==> src/rtl/reorder_buffer.sv <==
// rtl/reorder_buffer.sv - circular in-order commit buffer with CDB capture and mispredict flush
module reorder_buffer #(
    parameter int ROB_DEPTH = 16,
    parameter int ROB_IDX_W = 4
) (
    input  logic                 clk,
    input  logic                 rst,
    input  logic                 rdy,
    input  logic                 issue_valid,
    input  logic                 issue_has_rd,
    input  logic [4:0]           issue_rd_index,
    input  logic                 issue_is_branch,
    input  logic                 issue_pred_taken,
    output logic [ROB_IDX_W-1:0] issue_rename,
    output logic                 rob_full,
    input  logic                 cdb_valid,
    input  logic [ROB_IDX_W-1:0] cdb_rename,
    input  logic [31:0]          cdb_value,
    input  logic                 cdb_taken,
    input  logic [31:0]          cdb_target,
    input  logic [ROB_IDX_W-1:0] query1_rename,
    input  logic [ROB_IDX_W-1:0] query2_rename,
    output logic                 query1_ready,
    output logic                 query2_ready,
    output logic [31:0]          query1_value,
    output logic [31:0]          query2_value,
    output logic                 rob_enable,
    output logic [4:0]           rob_commit_index,
    output logic [ROB_IDX_W-1:0] rob_commit_rename,
    output logic [31:0]          rob_commit_value,
    output logic                 jump_wrong,
    output logic [31:0]          jump_pc
);

    logic [ROB_DEPTH-1:0] busy_q, ready_q, has_rd_q, is_branch_q, pred_q, taken_q;
    logic [4:0]           rd_q     [ROB_DEPTH];
    logic [31:0]          value_q  [ROB_DEPTH];
    logic [31:0]          target_q [ROB_DEPTH];
    logic [ROB_IDX_W-1:0] head_q, tail_q;
    logic [ROB_IDX_W:0]   count_q;

    logic                 rob_enable_q, jump_wrong_q;
    logic [4:0]           commit_index_q;
    logic [ROB_IDX_W-1:0] commit_rename_q;
    logic [31:0]          commit_value_q, jump_pc_q;

    logic issue_fire, wb_fire, commit_fire, mispredict;

    assign rob_full     = (count_q == (ROB_IDX_W+1)'(ROB_DEPTH));
    assign issue_rename = tail_q;

    assign issue_fire  = rdy && issue_valid && !rob_full && !jump_wrong_q;
    assign wb_fire     = rdy && cdb_valid && !jump_wrong_q && busy_q[cdb_rename];
    assign commit_fire = rdy && !jump_wrong_q && (count_q != '0)
                         && busy_q[head_q] && ready_q[head_q];
    assign mispredict  = commit_fire && is_branch_q[head_q]
                         && (taken_q[head_q] != pred_q[head_q]);

    // Stored result wins; otherwise forward a same-cycle CDB broadcast.
    assign query1_ready = ready_q[query1_rename] || (cdb_valid && cdb_rename == query1_rename);
    assign query2_ready = ready_q[query2_rename] || (cdb_valid && cdb_rename == query2_rename);
    assign query1_value = ready_q[query1_rename] ? value_q[query1_rename] :
                          (cdb_valid && cdb_rename == query1_rename) ? cdb_value : 32'd0;
    assign query2_value = ready_q[query2_rename] ? value_q[query2_rename] :
                          (cdb_valid && cdb_rename == query2_rename) ? cdb_value : 32'd0;

    assign rob_enable        = rob_enable_q;
    assign rob_commit_index  = commit_index_q;
    assign rob_commit_rename = commit_rename_q;
    assign rob_commit_value  = commit_value_q;
    assign jump_wrong        = jump_wrong_q;
    assign jump_pc           = jump_pc_q;

    always_ff @(posedge clk or negedge rst) begin
        if (!rst) begin
            busy_q          <= '0;
            ready_q         <= '0;
            has_rd_q        <= '0;
            is_branch_q     <= '0;
            pred_q          <= '0;
            taken_q         <= '0;
            for (int i = 0; i < ROB_DEPTH; i++) begin
                rd_q[i]     <= '0;
                value_q[i]  <= '0;
                target_q[i] <= '0;
            end
            head_q          <= '0;
            tail_q          <= '0;
            count_q         <= '0;
            rob_enable_q    <= 1'b0;
            jump_wrong_q    <= 1'b0;
            commit_index_q  <= '0;
            commit_rename_q <= '0;
            commit_value_q  <= '0;
            jump_pc_q       <= '0;
        end else if (jump_wrong_q) begin
            // Flush proceeds even when frozen so wrong-path entries never survive.
            busy_q       <= '0;
            ready_q      <= '0;
            head_q       <= '0;
            tail_q       <= '0;
            count_q      <= '0;
            rob_enable_q <= 1'b0;
            jump_wrong_q <= 1'b0;
        end else if (!rdy) begin
            rob_enable_q <= 1'b0;
            jump_wrong_q <= 1'b0;
        end else begin
            if (wb_fire) begin
                ready_q[cdb_rename]  <= 1'b1;
                value_q[cdb_rename]  <= cdb_value;
                taken_q[cdb_rename]  <= cdb_taken;
                target_q[cdb_rename] <= cdb_target;
            end
            if (issue_fire) begin
                busy_q[tail_q]      <= 1'b1;
                ready_q[tail_q]     <= 1'b0;
                has_rd_q[tail_q]    <= issue_has_rd;
                rd_q[tail_q]        <= issue_rd_index;
                is_branch_q[tail_q] <= issue_is_branch;
                pred_q[tail_q]      <= issue_pred_taken;
                tail_q              <= tail_q + 1'b1;
            end
            rob_enable_q <= commit_fire && has_rd_q[head_q];
            jump_wrong_q <= mispredict;
            if (commit_fire) begin
                busy_q[head_q]  <= 1'b0;
                head_q          <= head_q + 1'b1;
                commit_index_q  <= rd_q[head_q];
                commit_rename_q <= head_q;
                commit_value_q  <= value_q[head_q];
            end
            if (mispredict)
                jump_pc_q <= target_q[head_q];
            if (issue_fire && !commit_fire)
                count_q <= count_q + 1'b1;
            else if (!issue_fire && commit_fire)
                count_q <= count_q - 1'b1;
        end
    end

endmodule

==> config.mk <==
export PLATFORM = asap7
export DESIGN_NAME = reorder_buffer
export DESIGN_NICKNAME = d
export VERILOG_FILES = /design/src/rtl/reorder_buffer.sv
export SDC_FILE = /design/constraint.sdc
export NUM_CORES = 2
export LEC_CHECK = 0
export ABC_AREA = 1
export BUFFER_PORTS_ARGS = -buffer_cell BUFx4_ASAP7_75t_R
export CORE_AREA = 1 1 60.4 48.8
export CORNER = WC
export CTS_CLUSTER_SIZE = 28
export DETAILED_ROUTE_END_ITERATION = 7
export DIE_AREA = 0 0 61.4 49.8
export GPL_TIMING_DRIVEN = 1
export MAX_ROUTING_LAYER = M5
export PLACE_DENSITY = 0.57
export SETUP_SLACK_MARGIN = 10.0
export SLEW_MARGIN = 30
export SYNTH_ARGS = -nofsm -noshare
export SYNTH_HDL_FRONTEND = slang
export SYNTH_SLANG_ARGS = --single-unit
==> constraint.sdc <==
# times in ps, capacitances in fF
create_clock -name clk -period 2030 [get_ports clk]
set_input_delay 203 -clock clk [delete_from_list [all_inputs] [get_ports clk]]
set_output_delay 203 -clock clk [all_outputs]
set_load 2 [all_outputs]
==> metrics.md <==
| Metric | Value |
|---|---|
| Main flop type after synthesis | DFFASRHQNx1 |
| Setup_tns | 0 ps |
| Avg Synthesized Cell Area | 0.130 µm² |
| Placed Instances | 10,100 |
| Crit path buf inv count | 6 |
| Total GRT Usage | 16.4% |
| Startpoint Class | primary input |
| Number of max-cap violations | 0 |
| Final min period | 1256 ps |
| Crit path max-delay family | buffers and inverters |
| FILL cells | 14,100 |
| Most frequent cells in the layout | AO21x1 (2,515), DFFASRHQNx1 (1,288), TIEHIx1 (1,288) |
| P_leak | 12,300 nW |
| Worst path required time | 1827 ps |
| Post_cts resized | 0 |
| Core area | 2820 µm² |
| Routed wl M3 | 15.5 mm |
| PD cells | 2040 nW/µm² |
| Synth Register Bits | 1,288 |
| First-pass GRT wire length | 47.3 mm |
| Number of global-route vias before repair | 72,200 |
| Clock Tree Root | BUFx16f |
| YS warnings | 1 |
| Insertion delay to the later sink of the worst-skew pair | 144 ps |
| TritonCTS Buffers | 77 |
| Area of the multi-input gates | 515 µm² |
| Tightest Hold Check Type | in2async |
| Reg clk slew, reported paths | 21 ps |
| Run status | complete, no violations |
| Die height | 49.8 µm |
| FF/Latch Area | 488 µm² |
| Total power | 2.55 mW |
| CP Capture Type | primary output |
| Final Cycle Share | 61.9% |
| Drt wl/cell | 3.19 µm |
| Design area | 1250 µm² |
| DP Wirelength | 20.1 mm |
| Die Wd | 61.4 µm |
| Final hold vios | 0 |
| Area after DPL | 1190 µm² |
| Post-cts hold buffer count | 0 |
| P&R area growth vs syn | 11.4% |
| # setup viols final | 0 |
| Final WS setup | 774 ps |
| Layout cell share with drive strength beyond 1 | 10.9% |
| Post-synthesis cell type count | 39 |
| IO buf count | 235 |
| DRC Markers | 0 |
| Routed wire length | 33.0 mm |
| Async set-reset flop share out of synthesis | 100% |
| CP max stage cell | BUFx5 |
| Die ar. | 3060 µm² |
| Clock sink count | 1,288 |
| Clock skew | 14.2 ps |
| Largest net degree at the start of global routing | 86 |
| Sequential area share after synthesis | 43.4% |
| Max incr delay on CP | 120 ps |
| Netlist Area Pre-Place | 1120 µm² |
| Wire length on M4 | 3.97 mm |
| Pre-antenna DRT Iters | 5 |
| Layout Cells excl Fill | 10,400 |
| Total gr overflow | 0 |
| Detailed router's first-iteration violation count | 2,394 |
| GP Congestion | 0.627 |
| Final Util | 44.4% |
| CP arrival | 1053 ps |
| CTS max path bufs | 3 |
| Slew HR | 20.1% |
| # rows | 176 |
| WS Path Type | in2out |
| Vias per cell | 8.22 |
| Antenna cells | 0 |
| Crit Path Max Fanout | 51 |
| CP cell instances | BUFx5 > INVx4 > BUFx5 > AO21x1 > AO21x1 > AO21x1 > AO21x1 > OAI21x1 > BUFx5 > BUFx5 > AOI21x1 > AOI21x1 > BUFx4 |
| Antenna-violating nets left | 0 |
| I/O Pins | 236 |
| Final hold slack | 66.4 ps |
| Wire length on M2 | 12.7 mm |
| Postcts setup bufs | 0 |
| Commonest non-fill, non-tap cell in the layout | AO21x1 |
| RSZ-0062 raised after global routing | false |
| DR vias | 85,300 |
| Starting Density | 39.9% |
| Max rail drop VDD | 1310 µV |
| # H-tree levels | 3 |
| Worst setup slack after placement | 830 ps |
| CTS tree | done |
| Post-Syn Instances | 8,671 |
| Nets | 9,873 |
| Least-Margin Pin Slew | 256 ps |
| Fmax | 0.796 GHz |
| Max-slew violations | 0 |
## worst register-to-register path: cells and delay by family (launching register included)
family	cells	stage delay (ps)
buf+inv	6	678
simple gates	5	252
compound gates	3	89
flops	1	80
xor+xnor	1	35
## state kept, by name, indices dropped and copies added, names as in the netlist
| name | flops |
|---|---|
| rd_q | 80 |
| rob_commit_value | 32 |
| issue_rename | 4 |
| rob_enable | 1 |
| is_branch_q | 16 |
| value_q | 512 |
| taken_q | 16 |
| count_q | 5 |
| jump_pc | 32 |
| rob_commit_index | 5 |
| ready_q | 16 |
| jump_wrong | 1 |
| has_rd_q | 16 |
| busy_q | 16 |
| pred_q | 16 |
| head_q | 4 |
| rob_commit_rename | 4 |
| target_q | 512 |
## cell families after synthesis
| group | Yosys count | share of synthesized area [%] |
|---|---|---|
| AO/OA/AOI/OAI | 3675 | 32.6 |
| buffers and inverters | 2056 | 10.8 |
| AND/OR/NAND/NOR | 1637 | 12.9 |
| flip-flops | 1288 | 43.4 |
| XOR/XNOR | 12 | 0.171 |
| adder cells (fa/ha/maj) | 2 | 0.0363 |
| other | 1 | 0.00389 |
## cell type report
| type | instances | share of cell area, % |
|---|---|---|
| Clock buffer | 114 | 3.11 |
| Clock inverter | 25 | 0.362 |
| Inverter | 1249 | 4.41 |
| Multi-Input combinational cell | 5326 | 41.1 |
| Sequential cell | 1288 | 39.0 |
| Tap cell | 530 | 1.23 |
| Tie cell | 1288 | 4.50 |
| Timing Repair Buffer | 551 | 6.32 |
## synthesized netlist by cell type, types with 3 or more instances
cell	instances	area share, %
BUFx6f	63	0.82
NOR2x1	1227	9.5
BUFx4f	9	0.093
AOI21x1	149	1.5
AO221x1	76	0.99
INVx1	1240	4.8
OR2x2	3	0.023
NOR2x2	22	0.29
BUFx3	60	0.47
AOI211x1	32	0.50
AO21x2	5	0.045
NAND2x2	9	0.12
INVx2	7	0.036
AND2x2	102	0.79
AOI221x1	6	0.11
XNOR2x2	11	0.16
OA21x2	127	1.2
OAI22x1	32	0.41
AOI22x1	88	1.1
NAND2x1	128	1.0
OR3x1	20	0.16
AND3x1	92	0.72
AO22x1	367	4.3
AO32x1	19	0.20
BUFx12f	12	0.28
BUFx2	661	4.3
OAI21x1	181	1.9
DFFASRHQNx1	1288	43
AO21x1	2517	20
OA211x2	76	0.79
AND4x1	31	0.28
## worst paths after layout
kind / start / endpoint / slack, ps / depth (start not counted)
max: query2_rename[1] / query2_value[1] / 774 / 13
min: rst / rob_enable$_DFF_PN0_ / 66 / 1
max reg2reg: head_q[0]$_DFFE_PN0P_ / jump_pc[24]$_DFFE_PN0P_ / 858 / 15
min reg2reg: rob_commit_index[1]$_DFFE_PN0P_ / rob_commit_index[1]$_DFFE_PN0P_ / 82 / 1
max in group asynchronous: rst / value_q[455]$_DFFE_PN0P_ / 1465 / 8
min in group clk: rob_commit_index[1]$_DFFE_PN0P_ / rob_commit_index[1]$_DFFE_PN0P_ / 82 / 1
## where the power goes
part	internal [mW]	switching [mW]
Clock	0.345	0.226
Sequential	0.796	0.148
Combinational	0.515	0.512
## layer usage
layer | share of wire [%] | GRT usage (%) | up-vias
M1 | - | - | 29600
M2 | 39 | 31.6 | 49000
M3 | 47 | 24.7 | 6199
M4 | 12 | 3.27 | 467
M5 | 2.5 | 2.07 | 0
M6 | 0 | - | 0
M7 | 0 | - | -
No activity file was read; power rests on OpenSTA's default activity.
